===== config.mk =====
export PLATFORM = asap7
export DESIGN_NAME = hps_bridge_responder
export DESIGN_NICKNAME = d
export VERILOG_FILES = /design/src/rtl/hps_bridge_pkg.sv /design/src/rtl/hps_bridge_responder_cmd_fifo.sv /design/src/rtl/hps_bridge_responder.sv
export SDC_FILE = /design/constraint.sdc
export NUM_CORES = 1
export LEC_CHECK = 0
export ABC_AREA = 1
export BUFFER_PORTS_ARGS = -buffer_cell BUFx3_ASAP7_75t_R
export CORE_MARGIN = 2
export CORE_UTILIZATION = 40
export CORNER = WC
export CTS_BUF_LIST = BUFx8_ASAP7_75t_R
export DETAILED_ROUTE_END_ITERATION = 7
export HOLD_SLACK_MARGIN = 5.0
export PLACE_DENSITY = 0.61
export SLEW_MARGIN = 10
export SYNTH_ARGS = -nofsm -noshare
export SYNTH_HDL_FRONTEND = slang
export SYNTH_SLANG_ARGS = --single-unit

===== constraint.sdc =====
# times in ps, capacitances in fF
create_clock -name FPGA_CLK1_50 -period 560 [get_ports FPGA_CLK1_50]
set_input_delay 56 -clock FPGA_CLK1_50 [delete_from_list [all_inputs] [get_ports FPGA_CLK1_50]]
set_output_delay 56 -clock FPGA_CLK1_50 [all_outputs]
set_load 5 [all_outputs]

===== src/rtl/hps_bridge_pkg.sv =====
// hps_bridge_pkg
//   Shared definitions for the HPS-FPGA bridge responder:
//   register indices (byte offset >> 2), CTRL/STATUS bit positions and the
//   ADV7513 command word layout carried through the command FIFO.
package hps_bridge_pkg;

    // Register indices, selected by AXI_Address[4:2]
    localparam logic [2:0] REG_ID      = 3'd0;  // 0x00
    localparam logic [2:0] REG_CTRL    = 3'd1;  // 0x04
    localparam logic [2:0] REG_STATUS  = 3'd2;  // 0x08
    localparam logic [2:0] REG_CMD     = 3'd3;  // 0x0C
    localparam logic [2:0] REG_SCRATCH = 3'd4;  // 0x10

    // CTRL bit positions
    localparam int CTRL_VID_EN  = 0;
    localparam int CTRL_PAT_LSB = 1;
    localparam int CTRL_PAT_MSB = 2;

    // STATUS bit positions
    localparam int STAT_HPD      = 0;
    localparam int STAT_HPD_CHG  = 1;
    localparam int STAT_LVL_LSB  = 2;
    localparam int STAT_LVL_MSB  = 6;
    localparam int STAT_FULL     = 7;
    localparam int STAT_EMPTY    = 8;
    localparam int STAT_OVF      = 9;
    localparam int STAT_NACK_LSB = 16;
    localparam int STAT_NACK_MSB = 23;
    localparam int STAT_NACK_CLR = 31;

    // ADV7513 register write command
    typedef struct packed {
        logic [7:0] addr;
        logic [7:0] data;
    } cmd_word_t;

endpackage


===== src/rtl/hps_bridge_responder_cmd_fifo.sv =====
// cmd_fifo
//   Synchronous FIFO with occupancy level. A push while full is accepted
//   only when a pop happens in the same cycle; otherwise it is dropped and
//   o_drop pulses for that cycle. o_data reads 0 while empty.
// Ports:
//   i_clk, i_rst     clock, asynchronous active-high reset
//   i_push, i_data   write request and data
//   i_pop_req        consumer ready; pops only when not empty
//   o_data           head entry
//   o_level          entries held, 0..DEPTH
//   o_full, o_empty  occupancy flags
//   o_drop           push discarded this cycle
module cmd_fifo #(
    parameter int WIDTH = 16,
    parameter int DEPTH = 4,
    parameter int LVL_W = $clog2(DEPTH + 1)
) (
    input  logic             i_clk,
    input  logic             i_rst,
    input  logic             i_push,
    input  logic [WIDTH-1:0] i_data,
    input  logic             i_pop_req,
    output logic [WIDTH-1:0] o_data,
    output logic [LVL_W-1:0] o_level,
    output logic             o_full,
    output logic             o_empty,
    output logic             o_drop
);

    localparam int PTR_W = (DEPTH > 1) ? $clog2(DEPTH) : 1;

    logic [WIDTH-1:0] r_mem [DEPTH];
    logic [PTR_W-1:0] r_wr_ptr;
    logic [PTR_W-1:0] r_rd_ptr;
    logic [LVL_W-1:0] r_level;

    logic w_pop;
    logic w_push;

    assign o_empty = (r_level == '0);
    assign o_full  = (r_level == LVL_W'(DEPTH));
    assign o_level = r_level;

    // A pop frees a slot in the same cycle, so a push while full is legal then
    assign w_pop  = i_pop_req && !o_empty;
    assign w_push = i_push && (!o_full || w_pop);
    assign o_drop = i_push && o_full && !w_pop;

    // Gate the head so stale storage never shows after reset or a drain
    assign o_data = o_empty ? '0 : r_mem[r_rd_ptr];

    // Pointers wrap naturally because DEPTH is a power of two
    always_ff @(posedge i_clk or posedge i_rst) begin
        if (i_rst) begin
            r_wr_ptr <= '0;
            r_rd_ptr <= '0;
            r_level  <= '0;
        end else begin
            if (w_push) r_wr_ptr <= r_wr_ptr + PTR_W'(1);
            if (w_pop)  r_rd_ptr <= r_rd_ptr + PTR_W'(1);
            if (w_push && !w_pop)      r_level <= r_level + LVL_W'(1);
            else if (w_pop && !w_push) r_level <= r_level - LVL_W'(1);
        end
    end

    always_ff @(posedge i_clk) begin
        if (w_push) r_mem[r_wr_ptr] <= i_data;
    end

endmodule


===== src/rtl/hps_bridge_responder.sv =====
// hps_bridge_responder
//   FPGA-side responder on the HPS-FPGA bridge. Decodes reads/writes into a
//   small register bank (ID, CTRL, STATUS, CMD, SCRATCH), drives the video
//   enable/pattern controls, tracks ADV7513 hot-plug, counts I2C NACKs and
//   queues ADV7513 register-write commands for the I2C configuration master.
// Ports:
//   FPGA_CLK1_50, FPGA_RESET     clock, asynchronous active-high reset
//   AXI_Address/Read/Write/WriteData   bridge access (single-cycle strobes)
//   AXI_ReadData, AXI_ReadValid  read response, one cycle after AXI_Read
//   ADV_HPD                      asynchronous hot-plug detect
//   VID_Enable, VID_Pattern      video path controls (CTRL register)
//   CMD_Valid/Ready/Data         command FIFO head toward the I2C master
//   CMD_Nack                     NACK pulse from the I2C master
module hps_bridge_responder
    import hps_bridge_pkg::*;
#(
    parameter logic [31:0] ID_VALUE   = 32'h4C414250,
    parameter int          FIFO_DEPTH = 4
) (
    input  logic        FPGA_CLK1_50,
    input  logic        FPGA_RESET,
    input  logic [18:0] AXI_Address,
    input  logic        AXI_Read,
    input  logic        AXI_Write,
    input  logic [31:0] AXI_WriteData,
    output logic [31:0] AXI_ReadData,
    output logic        AXI_ReadValid,
    input  logic        ADV_HPD,
    output logic        VID_Enable,
    output logic [1:0]  VID_Pattern,
    output logic        CMD_Valid,
    input  logic        CMD_Ready,
    output logic [15:0] CMD_Data,
    input  logic        CMD_Nack
);

    localparam int LVL_W = $clog2(FIFO_DEPTH + 1);

    logic [2:0]  r_ctrl;
    logic [31:0] r_scratch;
    logic        r_hpd_meta;
    logic        r_hpd_sync;
    logic        r_hpd_prev;
    logic        r_hpd_changed;
    logic        r_overflow;
    logic [7:0]  r_nack_cnt;
    logic [31:0] r_rdata;
    logic        r_rvalid;

    logic        w_hit;
    logic [2:0]  w_idx;
    logic        w_rd;
    logic        w_wr_ctrl;
    logic        w_wr_status;
    logic        w_wr_cmd;
    logic        w_wr_scratch;
    logic        w_clr_hpd;
    logic        w_clr_ovf;
    logic        w_clr_nack;
    logic        w_hpd_edge;
    logic [31:0] w_status;
    logic [31:0] w_rd_mux;
    logic [LVL_W-1:0] w_level;
    logic        w_full;
    logic        w_empty;
    logic        w_drop;
    cmd_word_t   w_cmd_in;
    cmd_word_t   w_cmd_head;

    // Decode: only word-aligned offsets inside the 32-byte window respond
    assign w_hit = (AXI_Address[18:5] == 14'd0) && (AXI_Address[1:0] == 2'd0);
    assign w_idx = AXI_Address[4:2];

    // A read colliding with a write is dropped; the write still happens
    assign w_rd         = AXI_Read && !AXI_Write;
    assign w_wr_ctrl    = AXI_Write && w_hit && (w_idx == REG_CTRL);
    assign w_wr_status  = AXI_Write && w_hit && (w_idx == REG_STATUS);
    assign w_wr_cmd     = AXI_Write && w_hit && (w_idx == REG_CMD);
    assign w_wr_scratch = AXI_Write && w_hit && (w_idx == REG_SCRATCH);

    assign w_clr_hpd  = w_wr_status && AXI_WriteData[STAT_HPD_CHG];
    assign w_clr_ovf  = w_wr_status && AXI_WriteData[STAT_OVF];
    assign w_clr_nack = w_wr_status && AXI_WriteData[STAT_NACK_CLR];

    assign w_hpd_edge = r_hpd_sync ^ r_hpd_prev;
    assign w_cmd_in   = AXI_WriteData[15:0];

    cmd_fifo #(
        .WIDTH ($bits(cmd_word_t)),
        .DEPTH (FIFO_DEPTH),
        .LVL_W (LVL_W)
    ) u_cmd_fifo (
        .i_clk     (FPGA_CLK1_50),
        .i_rst     (FPGA_RESET),
        .i_push    (w_wr_cmd),
        .i_data    (w_cmd_in),
        .i_pop_req (CMD_Ready),
        .o_data    (w_cmd_head),
        .o_level   (w_level),
        .o_full    (w_full),
        .o_empty   (w_empty),
        .o_drop    (w_drop)
    );

    always_comb begin
        w_status = '0;
        w_status[STAT_HPD]                      = r_hpd_sync;
        w_status[STAT_HPD_CHG]                  = r_hpd_changed;
        w_status[STAT_LVL_MSB:STAT_LVL_LSB]     = 5'(w_level);
        w_status[STAT_FULL]                     = w_full;
        w_status[STAT_EMPTY]                    = w_empty;
        w_status[STAT_OVF]                      = r_overflow;
        w_status[STAT_NACK_MSB:STAT_NACK_LSB]   = r_nack_cnt;
    end

    always_comb begin
        w_rd_mux = '0;
        if (w_hit) begin
            case (w_idx)
                REG_ID:      w_rd_mux = ID_VALUE;
                REG_CTRL:    w_rd_mux = {29'd0, r_ctrl};
                REG_STATUS:  w_rd_mux = w_status;
                REG_SCRATCH: w_rd_mux = r_scratch;
                default:     w_rd_mux = '0;
            endcase
        end
    end

    always_ff @(posedge FPGA_CLK1_50 or posedge FPGA_RESET) begin
        if (FPGA_RESET) begin
            r_ctrl        <= '0;
            r_scratch     <= '0;
            r_hpd_meta    <= 1'b0;
            r_hpd_sync    <= 1'b0;
            r_hpd_prev    <= 1'b0;
            r_hpd_changed <= 1'b0;
            r_overflow    <= 1'b0;
            r_nack_cnt    <= '0;
            r_rdata       <= '0;
            r_rvalid      <= 1'b0;
        end else begin
            r_hpd_meta <= ADV_HPD;
            r_hpd_sync <= r_hpd_meta;
            r_hpd_prev <= r_hpd_sync;

            if (w_wr_ctrl)    r_ctrl    <= AXI_WriteData[CTRL_PAT_MSB:CTRL_VID_EN];
            if (w_wr_scratch) r_scratch <= AXI_WriteData;

            // Sticky bits: a new event in the clearing cycle keeps the bit set
            r_hpd_changed <= (r_hpd_changed && !w_clr_hpd) || w_hpd_edge;
            r_overflow    <= (r_overflow && !w_clr_ovf) || w_drop;

            // Clear beats a coincident NACK; count saturates at 255
            if (w_clr_nack)
                r_nack_cnt <= '0;
            else if (CMD_Nack && (r_nack_cnt != 8'hFF))
                r_nack_cnt <= r_nack_cnt + 8'd1;

            // Read data is captured once and held until the next read
            r_rvalid <= w_rd;
            if (w_rd) r_rdata <= w_rd_mux;
        end
    end

    assign AXI_ReadData  = r_rdata;
    assign AXI_ReadValid = r_rvalid;
    assign VID_Enable    = r_ctrl[CTRL_VID_EN];
    assign VID_Pattern   = r_ctrl[CTRL_PAT_MSB:CTRL_PAT_LSB];
    assign CMD_Valid     = !w_empty;
    assign CMD_Data      = w_cmd_head;

endmodule


After elaboration in Yosys (flattened, before gate mapping)
Memories as Yosys holds them, arrays and structs flattened.
Index checks and enable logic that the tools add are counted.
{"block": "word_totals", "mem_count": 1, "elab_cells": 70, "regBits": 88, "ram_bits": 64, "output_inout_bits": 53, "inputBits": 58}
{"block": "classes", "n_eq_ne": 6, "n_reduce_logical": 35, "bitwise_logic": 1, "add_sub_neg": 5, "muxes": 9}
{"memory": "u_cmd_fifo.r_mem", "depth": 4, "width": 16, "rd": 1, "rd_ports_with_merged_regs": 0, "write_ports": 1, "line": "hps_bridge_responder_cmd_fifo.sv:32", "source": "logic [WIDTH-1:0] r_mem [DEPTH];"}
{"cell": "one-hot mux 32 bit (4 select lines)", "count": 1}
{"cell": "two-way mux 32 bit", "count": 1}
{"cell": "logical AND 1 bit", "count": 19}
{"cell": "two-way mux 16 bit", "count": 1}
{"cell": "two-way mux 8 bit", "count": 2}
{"cell": "logical NOT 14 bit", "count": 1}
{"cell": "adder 8 x 1 -> 8 bit (second input constant)", "count": 1}
{"cell": "inequality test 8 bit (second input constant)", "count": 1}
{"cell": "logical NOT 1 bit", "count": 7}
{"cell": "equality test 3 x 2 -> 1 bit (second input constant)", "count": 2}
{"cell": "equality test 3 bit (second input constant)", "count": 2}
{"cell": "logical NOT 3 bit", "count": 2}
{"cell": "two-way mux 3 bit", "count": 2}
{"cell": "adder 2 x 1 -> 2 bit (second input constant)", "count": 2}
{"cell": "nonzero test 2 bit", "count": 2}
{"cell": "adder 3 x 1 -> 3 bit (second input constant)", "count": 1}
{"cell": "equality test 3 x 1 -> 1 bit (second input constant)", "count": 1}
{"cell": "logical OR 1 bit", "count": 3}
{"cell": "subtractor 3 x 1 -> 3 bit (second input constant)", "count": 1}
{"cell": "logical NOT 2 bit", "count": 1}
{"cell": "two-way mux 1 bit", "count": 2}
{"cell": "XOR 1 bit", "count": 1}

Depth between registers and ports, before layout
Gate-level depths: netlist (run 1).
{"block": "depth", "word_depth": 9, "ltp_mapped": 12}

By module
From an unflattened synthesis (run 1), not the netlist that was laid out.
{"block": "hier_totals", "cells_unflattened": 753, "area_unflattened_um2": 111.902}
{"mod": "hps_bridge_responder", "seq_area_each_um2": 30.705, "instances": 1, "area_each_um2": 61.236, "cells_each": 403}
{"mod": "cmd_fifo", "seq_area_each_um2": 21.316, "instances": 1, "area_each_um2": 50.666, "cells_each": 350}

Worst setup path before layout (run 1)
Ideal clock, no wire load.
{"block": "synth_path", "path_kind": "flip-flop to flip-flop", "start": "reg u_cmd_fifo.r_level[0] (netlist: u_cmd_fifo.o_level[0])", "end": "reg u_cmd_fifo.r_level[2] (netlist: u_cmd_fifo.o_level[2])", "t_arrival_ps": 468.7, "setup_time_ps": 36.4, "path_slack_ps": 54.9, "path_stages_with_launch": 11, "path_cell_list": "DFFASRHQNx1 -> AND2x2 -> AND3x1 -> INVx1 -> NAND3x2 -> NOR2x1 -> FAx1 -> AOI21x1 -> INVx1 -> NAND3x1 -> NAND2x1"}
{"block": "synth_via", "elab_chain_len": 8, "elab_cells_between_ends": 16, "cone_classes": "add/sub: 2; eq/ne: 1; mux: 2; reduce/logical: 11"}
{"element": "from (decl)", "line": "hps_bridge_responder_cmd_fifo.sv:35", "source": "logic [LVL_W-1:0] r_level;"}
{"element": "from (signal assigned)", "line": "hps_bridge_responder_cmd_fifo.sv:61", "source": "if (w_push && !w_pop) r_level <= r_level + LVL_W'(1);"}
{"element": "from (signal assigned)", "line": "hps_bridge_responder_cmd_fifo.sv:62", "source": "else if (w_pop && !w_push) r_level <= r_level - LVL_W'(1);"}
{"element": "parallel branches: the longest is 8 deep, another holds subtractor 3 x 1 -> 3 bit"}
Several ways; the timed one is not identified. The select of a mux whose other input is x is not followed.
A chain may end at the register's enable or synchronous reset.

Final worst setup path (run 1)
{"block": "layout_path", "start": "reg u_cmd_fifo.r_level[0] (netlist: u_cmd_fifo.o_level[0])", "end": "out CMD_Data[2]"}
{"block": "layout_via", "elab_chain_len": 2}
{"element": "logical NOT 3 bit", "line": "hps_bridge_responder_cmd_fifo.sv:40", "source": "assign o_empty = (r_level == '0);"}
{"element": "two-way mux 16 bit", "line": "hps_bridge_responder_cmd_fifo.sv:50", "source": "assign o_data = o_empty ? '0 : r_mem[r_rd_ptr];"}
{"element": "to (decl)", "line": "hps_bridge_responder.sv:33", "source": "output logic [15:0] CMD_Data,"}
No other way between the ends.

==> metrics.cfg, run 1 <==
[setup_path]
path_cells=BUFx2, AND3x1, BUFx2, AOI21x1, BUFx3
crit_top_cell=BUFx2
arrival_ps=473
path_delay_family=buffers and inverters
setup.worst_path.class=flop to output port
cp_num_buf_inv=3
cp-end-kind=output port
crit_path_start_kind=flop
crit_path_max_incr_delay_ps=101
crit_slowest_cell=BUFx2
required_ps=504
cp_max_fo=17

[finish]
diodes=0
fillers=1406
final_nets=1034
multi_input_area_um2=44.3
seq_area_um2=52.0
drive_gt1_share_pct=26.3
area_growth_pct=19.5
utilization_pct=48.7

[synthesis]
yosys-top-cells-area=DFFASRHQNx1, DFFHQNx1, AO21x1
synth-main-ff-cell=DFFASRHQNx1
ys_warn_count=1
ys_seq_area_share_pct=48.3
ys_seq_elements=152
synth.top_cell.area_share_pct=31.0
ys_types=35
async_flop_share_pct=57.9
synth_area_leader_cell=DFFASRHQNx1
syn_area_um2=108
netlist_instances=776
syn_area_per_cell_um2=0.139

[die]
initial_core_util_pct=40.8
core_um2=264
ios=111
die-area_um2=417
die_y_um=20.4
row_count=60
die_x_um=20.4

[timing]
relSlewSlack_pct=31.6
grt_setup_unrepaired=false
clock_skew_ps=8.78
tns_ps=0
setup_slack_ps=30.9
period_share_pct=94.5
whs_ps=6.79
hold_violations=0
fmax_mhz=1890
setup_violations=0
worst_pin_slew_ps=219
slew_violations=0
fin_crit_ps=529

[clocking]
cts_buffers=17
ctsResizeCount=0
clkSinkCount=152
ctsRootBufferMaster=BUFx8
cts_buffer_depth=2
clkLatencyLatePin_ps=95
ctsHoldBuffers=19
post-cts-setup-buffers=0
htree_levels=4
cts_tree=done
cts.clk_slew.worst_paths_ps=28

[power_and_ir_drop]
p_comb_share_pct=38.8
vdd_drop_max_mv=2.29
p_int_w=0.000424
p_sw_share_pct=39.3
seq_power_share_pct=31.8
power_density_mw_per_mm2=5440
p_leak_nw=1410
p_sw_w=0.000275
p_clk_share_pct=29.4

[route]
m3_length_um=1120
wl_m2_um=944
dr_wl_m4_um=186
drc=0
wl_per_cell_um=2.15
ant_nets=0
first_pass_iters=4
drt_iter0_markers=209
vias=7553
totalWireLength_um=2380
avgViaCountPerCell=6.82

[grt]
grt_max_degree=58
grt_overflow=0
grt_usage_pct=6.91
grt_pass1_wl_um=3690
grt_pass1_vias=6924

[run]
maxCapViolCount=0

[place]
port_buffers=110
dp.final_hpwl_um=1680
pre_cts_slack_ps=54.1
gp_congestion=0.545

[outcome]
status=finished clean

[worst_hold_path]
hp-class=input port to flop

-- worst min-delay path, cell delays in order --
cell    delay, ps
BUFx3          21
AND3x1         21
AO21x1         26
-- power groups by stage --
| stage | logic (W) | clock network [W] | registers [W] |
|---|---|---|---|
| after global routing | 0.000288 | 0.000216 | 0.000223 |
| after global placement | 0.000272 | 0 | 0.000229 |
| after floorplan | 0.000203 | 0 | 0.000231 |
| after CTS | 0.000274 | 0.000209 | 0.000223 |
| after detailed placement | 0.000272 | 0 | 0.000229 |
| final | 0.000271 | 0.000206 | 0.000223 |
-- kinds of logic after synthesis --
family	count (synthesis)	share of synthesized area, %
simple gates	120	11.5
buf+inv	192	10.5
xor+xnor	6	0.893
compound gates	303	28.5
other cells	1	0.0406
fa+ha+maj	2	0.311
flops	152	48.3
-- cell usage in the layout, fill, tap and decap left out, types with 11 or more instances in the layout --
cell type    count
AOI21x1         21
BUFx8           17
NAND2x1         25
AO32x1          34
AND3x1          28
TIEHIx1         88
BUFx2           48
DFFHQNx1        64
DFFASRHQNx1     88
NOR2x2          11
OA21x2          21
NOR2x1          29
INVx1          116
AO21x1         159
OAI21x1         54
BUFx3          112
-- cells in the mapped netlist, types with 3 or more instances --
cell / number
INVx1: 118
AND2x2: 8
INVx2: 3
BUFx6f: 3
AO21x1: 159
BUFx2: 58
DFFASRHQNx1: 88
AND3x1: 28
OAI21x1: 54
AO32x1: 34
XOR2x2: 5
DFFHQNx1: 64
NAND2x2: 9
NOR2x1: 29
BUFx3: 5
NAND2x1: 25
NOR2x2: 11
AOI21x1: 21
AO221x1: 4
AO22x1: 9
OA21x2: 21
OR3x1: 4
-- state kept, by name (all words and copies together) (netlist names) --
register / cells
AXI_ReadData: 32
AXI_ReadValid: 1
r_ctrl: 3
r_hpd_changed: 1
r_hpd_meta: 1
r_hpd_prev: 1
r_hpd_sync: 1
r_nack_cnt: 8
r_overflow: 1
r_scratch: 32
u_cmd_fifo.o_level: 3
u_cmd_fifo.r_mem: 64
u_cmd_fifo.r_rd_ptr: 2
u_cmd_fifo.r_wr_ptr: 2
-- area by class of cell --
class / instances / area share [%]
clock inverters: 15 / 2.21
clock buffers: 17 / 2.31
tie cells: 88 / 2.99
inverters: 121 / 4.19
repair buffers: 164 / 10.7
well taps: 120 / 2.72
flip-flops and latches: 152 / 40.4
multi-input cells: 431 / 34.4
-- stage by stage --
| step | total power [W] | cells | cell area [µm²] |
|---|---|---|---|
| after global routing | 0.000728 | 1108 | 129 |
| after global placement | 0.000500 | 1044 | 121 |
| after CTS | 0.000706 | 1095 | 128 |
| after floorplan | 0.000434 | 863 | 112 |
| final | 0.000700 | 1108 | 129 |
| after detailed placement | 0.000501 | 1044 | 121 |
-- metal layers --
| layer | up-vias | part of all wire (%) | GRT usage, % |
|---|---|---|---|
| M4 | 94 | 7.8 | 2.04 |
| M3 | 391 | 47 | 12.9 |
| M5 | 2 | 5.4 | 2.54 |
| M6 | 0 | 0 | 0 |
| M7 | - | 0 | 0 |
| M1 | 2881 | - | - |
| M2 | 4185 | 40 | 16.5 |
-- final timing paths --
path	start	endpoint	slack, ps	cells after the start
max reg2reg	u_cmd_fifo.o_level[2]	u_cmd_fifo.o_level[2]	56	10
min in group asynchronous	FPGA_RESET	AXI_ReadData[27]	29	3
min	AXI_WriteData[17]	r_scratch[17]	7	3
max	u_cmd_fifo.o_level[0]	CMD_Data[2]	31	5
min reg2reg	r_hpd_meta	r_hpd_sync	68	1
max in group asynchronous	FPGA_RESET	r_nack_cnt[2]	369	4
Note: power is estimated with default switching activity, not from simulation.
==> run 2: changes to the inputs <==
CORE_UTILIZATION = 60   (was 40)
PLACE_DENSITY = 0.84   (was 0.61)
==> metrics.cfg, run 2 (same netlist as run 1, synthesis figures left out) <==
[outcome]
status=finished clean

[route]
first_pass_iters=4
wl_per_cell_um=2.01
drt_iter0_markers=225
avgViaCountPerCell=7.07
m3_length_um=1050
dr_wl_m4_um=250
totalWireLength_um=2150
wl_m2_um=746
vias=7567
ant_nets=0
drc=0

[timing]
tns_ps=0
period_share_pct=95.1
relSlewSlack_pct=14.3
worst_pin_slew_ps=274
whs_ps=10.6
grt_setup_unrepaired=false
fin_crit_ps=533
fmax_mhz=1880
hold_violations=0
setup_violations=0
slew_violations=0
clock_skew_ps=7.86

[power_and_ir_drop]
p_leak_nw=1380
total_power_w=0.000670
vdd_drop_max_mv=1.92
power_density_mw_per_mm2=5350

[finish]
diodes=0
final_common_cell=AO21x1
design_area_um2=125
fillers=943
instances_no_fill=1071
largest_reg_flops=64
drive_gt1_share_pct=24.8
area_growth_pct=16.3
top_register=u_cmd_fifo.r_mem
final_cell_mix=AO21x1, INVx1, BUFx3, DFFASRHQNx1, TIEHIx1
final_nets=1019

[grt]
grt_usage_pct=8.67
grt_pass1_wl_um=3410
grt_max_degree=72
grt_pass1_vias=6933
grt_overflow=0

[die]
initial_core_util_pct=61.0
row_count=49
core_um2=176
die_x_um=17.4
ios=111
die-area_um2=303
die_y_um=17.4

[setup_path]
crit_path_start_kind=flop
critical_path.startpoint=u_cmd_fifo.o_level[2]
cp_num_buf_inv=3
reg2reg_to=u_cmd_fifo.o_level[2]
cp-end-kind=flop
r2r_cells=10
crit_slowest_cell=DFFASRHQNx1
crit_top_cell=INVx1
required_ps=625
cp_max_fo=5
path_cells=INVx1, AND3x1, INVx1, NAND3x2, NOR2x1, FAx1, AOI21x1, INVx1, NAND3x1, NAND2x1
path_delay_family=simple AND/OR/NAND/NOR gates
arrival_ps=598
reg2reg_slack_ps=27
crit_path_max_incr_delay_ps=112
reg2reg_from=u_cmd_fifo.o_level[2]
setup.worst_path.class=flop to flop

[worst_hold_path]
holdPathEnd=AXI_ReadValid
hp-class=input port to flop
holdPathStages=3
worstHoldStart=AXI_Write

[place]
dp.final_hpwl_um=1570
dpl.cell_count=1020
gp_congestion=0.563
dpl_cell_area_um2=120
port_buffers=110

[clocking]
cts_buffer_depth=2
htree_levels=4
ctsRootBufferMaster=BUFx8
post-cts-setup-buffers=0
clkSinkCount=152
cts_tree=done
clkLatencyLatePin_ps=92
cts.clk_slew.worst_paths_ps=23
cts_buffers=17

[run]
maxCapViolCount=0

[run 2: layer usage]
| layer | vias up | part of all wire (%) | GRT usage (%) |
|---|---|---|---|
| M1 | 2851 | - | - |
| M2 | 4047 | 35 | 19.4 |
| M3 | 568 | 49 | 17.3 |
| M4 | 101 | 12 | 2.58 |
| M5 | 0 | 4.7 | 3.19 |
| M6 | 0 | 0 | 0 |
| M7 | - | 0 | 0 |
[run 2: report_power, final]
group          leakage (nW)  switching, W  internal, W
Sequential              388    0.00000892     0.000214
Clock                  70.7     0.0000883    0.0000907
Combinational           922      0.000154     0.000112
[run 2: cell type report]
class                           count  area [µm²]  area share [%]
Timing Repair Buffer              149        12.8            10.2
Sequential cell                   152        52.0            41.5
Inverter                          121        5.39            4.31
Tie cell                           88        3.85            3.07
Clock inverter                     14       0.875           0.699
Tap cell                           98        2.86            2.28
Clock buffer                       18        3.15            2.51
Multi-Input combinational cell    431        44.3            35.4
[run 2: repair_timing]
action,4_1_cts,5_1_grt
gates resized for setup,0,0
endpoints found under the hold margin,18,1
hold buffers,18,1
[run 2: stage by stage]
step                      util, %  setup slack, ps
after floorplan                 -             54.9
after global placement       67.9             39.3
after detailed placement     67.9             29.0
after CTS                    70.9             30.4
after global routing         71.0             2.85
final                        71.0             27.2
[run 2: how the worst max path moves through the flow]
stage / to / depth (start not counted) / slack [ps]
after floorplan: u_cmd_fifo.o_level[2] / 10 / 55
after global placement: u_cmd_fifo.o_level[2] / 10 / 39
after detailed placement: u_cmd_fifo.o_level[2] / 10 / 29
after CTS: u_cmd_fifo.o_level[2] / 10 / 30
after global routing: u_cmd_fifo.o_level[2] / 10 / 3
final: u_cmd_fifo.o_level[2] / 10 / 27
[run 2: tightest hold or removal path, cell delays in order]
cell and delay, ps:
BUFx3 20, INVx1 16, AND2x2 33
==> run 3: changes to the inputs <==
RECOVER_POWER = 25   (was default)
==> metrics.cfg, run 3 (same netlist as run 1, synthesis figures left out) <==
[outcome]
status=finished clean

[clocking]
ctsRootBufferMaster=BUFx8
cts_buffers=17
cts_tree=done
htree_levels=4
clkLatencyLatePin_ps=92
cts.clk_slew.worst_paths_ps=23
ctsResizeCount=0
cts_buffer_depth=2
clkSinkCount=152

[timing]
grt_setup_unrepaired=false
clock_skew_ps=7.86
tns_ps=0
fin_crit_ps=533
hold_violations=0
fmax_mhz=1880
slew_violations=0
setup_violations=0
worst_pin_slew_ps=274
relSlewSlack_pct=14.3
period_share_pct=95.1

[die]
ios=111
die-area_um2=303
die_y_um=17.4
core_um2=176
die_x_um=17.4
row_count=49
initial_core_util_pct=61.0

[finish]
largest_reg_flops=64
seq_area_um2=52.0
top_register=u_cmd_fifo.r_mem
drive_gt1_share_pct=24.8
area_growth_pct=16.2
diodes=0
final_nets=1019
final_cell_mix=AO21x1, INVx1, BUFx3, DFFASRHQNx1, TIEHIx1
fillers=943
final_common_cell=AO21x1
utilization_pct=70.9
multi_input_area_um2=44.3

[worst_hold_path]
worstHoldStart=AXI_WriteData[16]
hp-class=input port to flop

[place]
dp.final_hpwl_um=1570
gp_congestion=0.563
port_buffers=110

[grt]
busiest_layer=M2
grt_pass1_wl_um=3410
globalRoutem3Util_pct=17.3
grt_max_degree=72
m4_usage_pct=2.58
grt_usage_pct=8.67
grt_pass1_vias=6933
grt_overflow=0
grtUsagem2_pct=19.4

[route]
vias=7568
wl_per_cell_um=2.01
first_pass_iters=4
drt_iter0_markers=227
totalWireLength_um=2150
avgViaCountPerCell=7.07
drc=0
ant_nets=0

[setup_path]
cp-end-kind=flop
crit_path_max_incr_delay_ps=112
cp_max_fo=5
path_cells=INVx1, AND3x1, INVx1, NAND3x2, NOR2x1, FAx1, AOI21x1, INVx1, NAND3x1, NAND2x1
arrival_ps=598
reg2reg_from=u_cmd_fifo.o_level[2]
path_delay_family=simple AND/OR/NAND/NOR gates
cp_num_buf_inv=3
critical_path.startpoint=u_cmd_fifo.o_level[2]
setup.worst_path.class=flop to flop
crit_slowest_cell=DFFASRHQNx1
required_ps=625
crit_top_cell=INVx1
crit_path_start_kind=flop

[power_and_ir_drop]
vdd_drop_max_mv=1.92
total_power_w=0.000669
p_sw_share_pct=37.5
p_clk_share_pct=26.7
p_sw_w=0.000251
power_density_mw_per_mm2=5350
p_leak_nw=1380
p_comb_share_pct=39.8
p_int_w=0.000417
seq_power_share_pct=33.4

[run]
maxCapViolCount=0

==> run 3: cell types whose count changed in the layout (fill, tap and decap cells not counted) <==
| cell | before | now |
|---|---|---|
| BUFx3 | 114 | 111 |
| BUFx2 | 31 | 34 |
==> run 3: path summary, 6_finish.rpt <==
check	endpoint	slack, ps	cells after the start
setup / recovery	u_cmd_fifo.o_level[2]	27	10
hold / removal	r_scratch[16]	12	3
setup reg to reg	u_cmd_fifo.o_level[2]	27	10
hold reg to reg	r_hpd_sync	69	1
max in group asynchronous	AXI_ReadData[11]	389	3
min in group asynchronous	r_scratch[21]	18	2
==> run 3: metal layers <==
layer	part of all wire (%)	routed length, µm
M5	4.7	102
M2	35	746
M3	49	1050
M7	0	0
M4	12	250
M6	0	0
==> run 3: timing repair <==
| item | in CTS | in global routing |
|---|---|---|
| hold buffers | 18 | 1 |
| endpoints found under the hold margin | 18 | 1 |
| setup buffers | 0 | 0 |
==> run 3: worst reg2reg max path: cells and delay by family (launching register included) <==
family,cells,stage delay [ps]
buffers and inverters,3,112
AND/OR/NAND/NOR,5,176
flip-flops,1,112
adder cells (fa/ha/maj),1,68
AO/OA/AOI/OAI,1,40
==> run 3: area by class of cell <==
class	instances	area share, %
clock buffers	18	2.52
clock inverters	14	0.699
inverters	121	4.31
multi-input cells	431	35.4
flip-flops and latches	152	41.6
well taps	98	2.28
tie cells	88	3.07
repair buffers	149	10.2
==> run 3: per-stage QoR <==
stage | cells | setup slack, ps | hold slack [ps] | cell area [µm²]
after floorplan | 863 | 54.9 | 37.1 | 112
after global placement | 1020 | 39.3 | 60.7 | 120
after detailed placement | 1020 | 29.0 | 60.7 | 120
after CTS | 1070 | 30.4 | 5.44 | 125
after global routing | 1071 | 2.85 | 5.08 | 125
final | 1071 | 27.2 | 11.8 | 125
==> run 3: power groups by stage <==
stage / Combinational [W] / Clock, W / Sequential, W
global route: 0.000280 / 0.000188 / 0.000224
floorplan: 0.000203 / 0 / 0.000231
detailed placement: 0.000267 / 0 / 0.000230
finish: 0.000267 / 0.000179 / 0.000224
global placement: 0.000266 / 0 / 0.000229
CTS: 0.000269 / 0.000180 / 0.000224
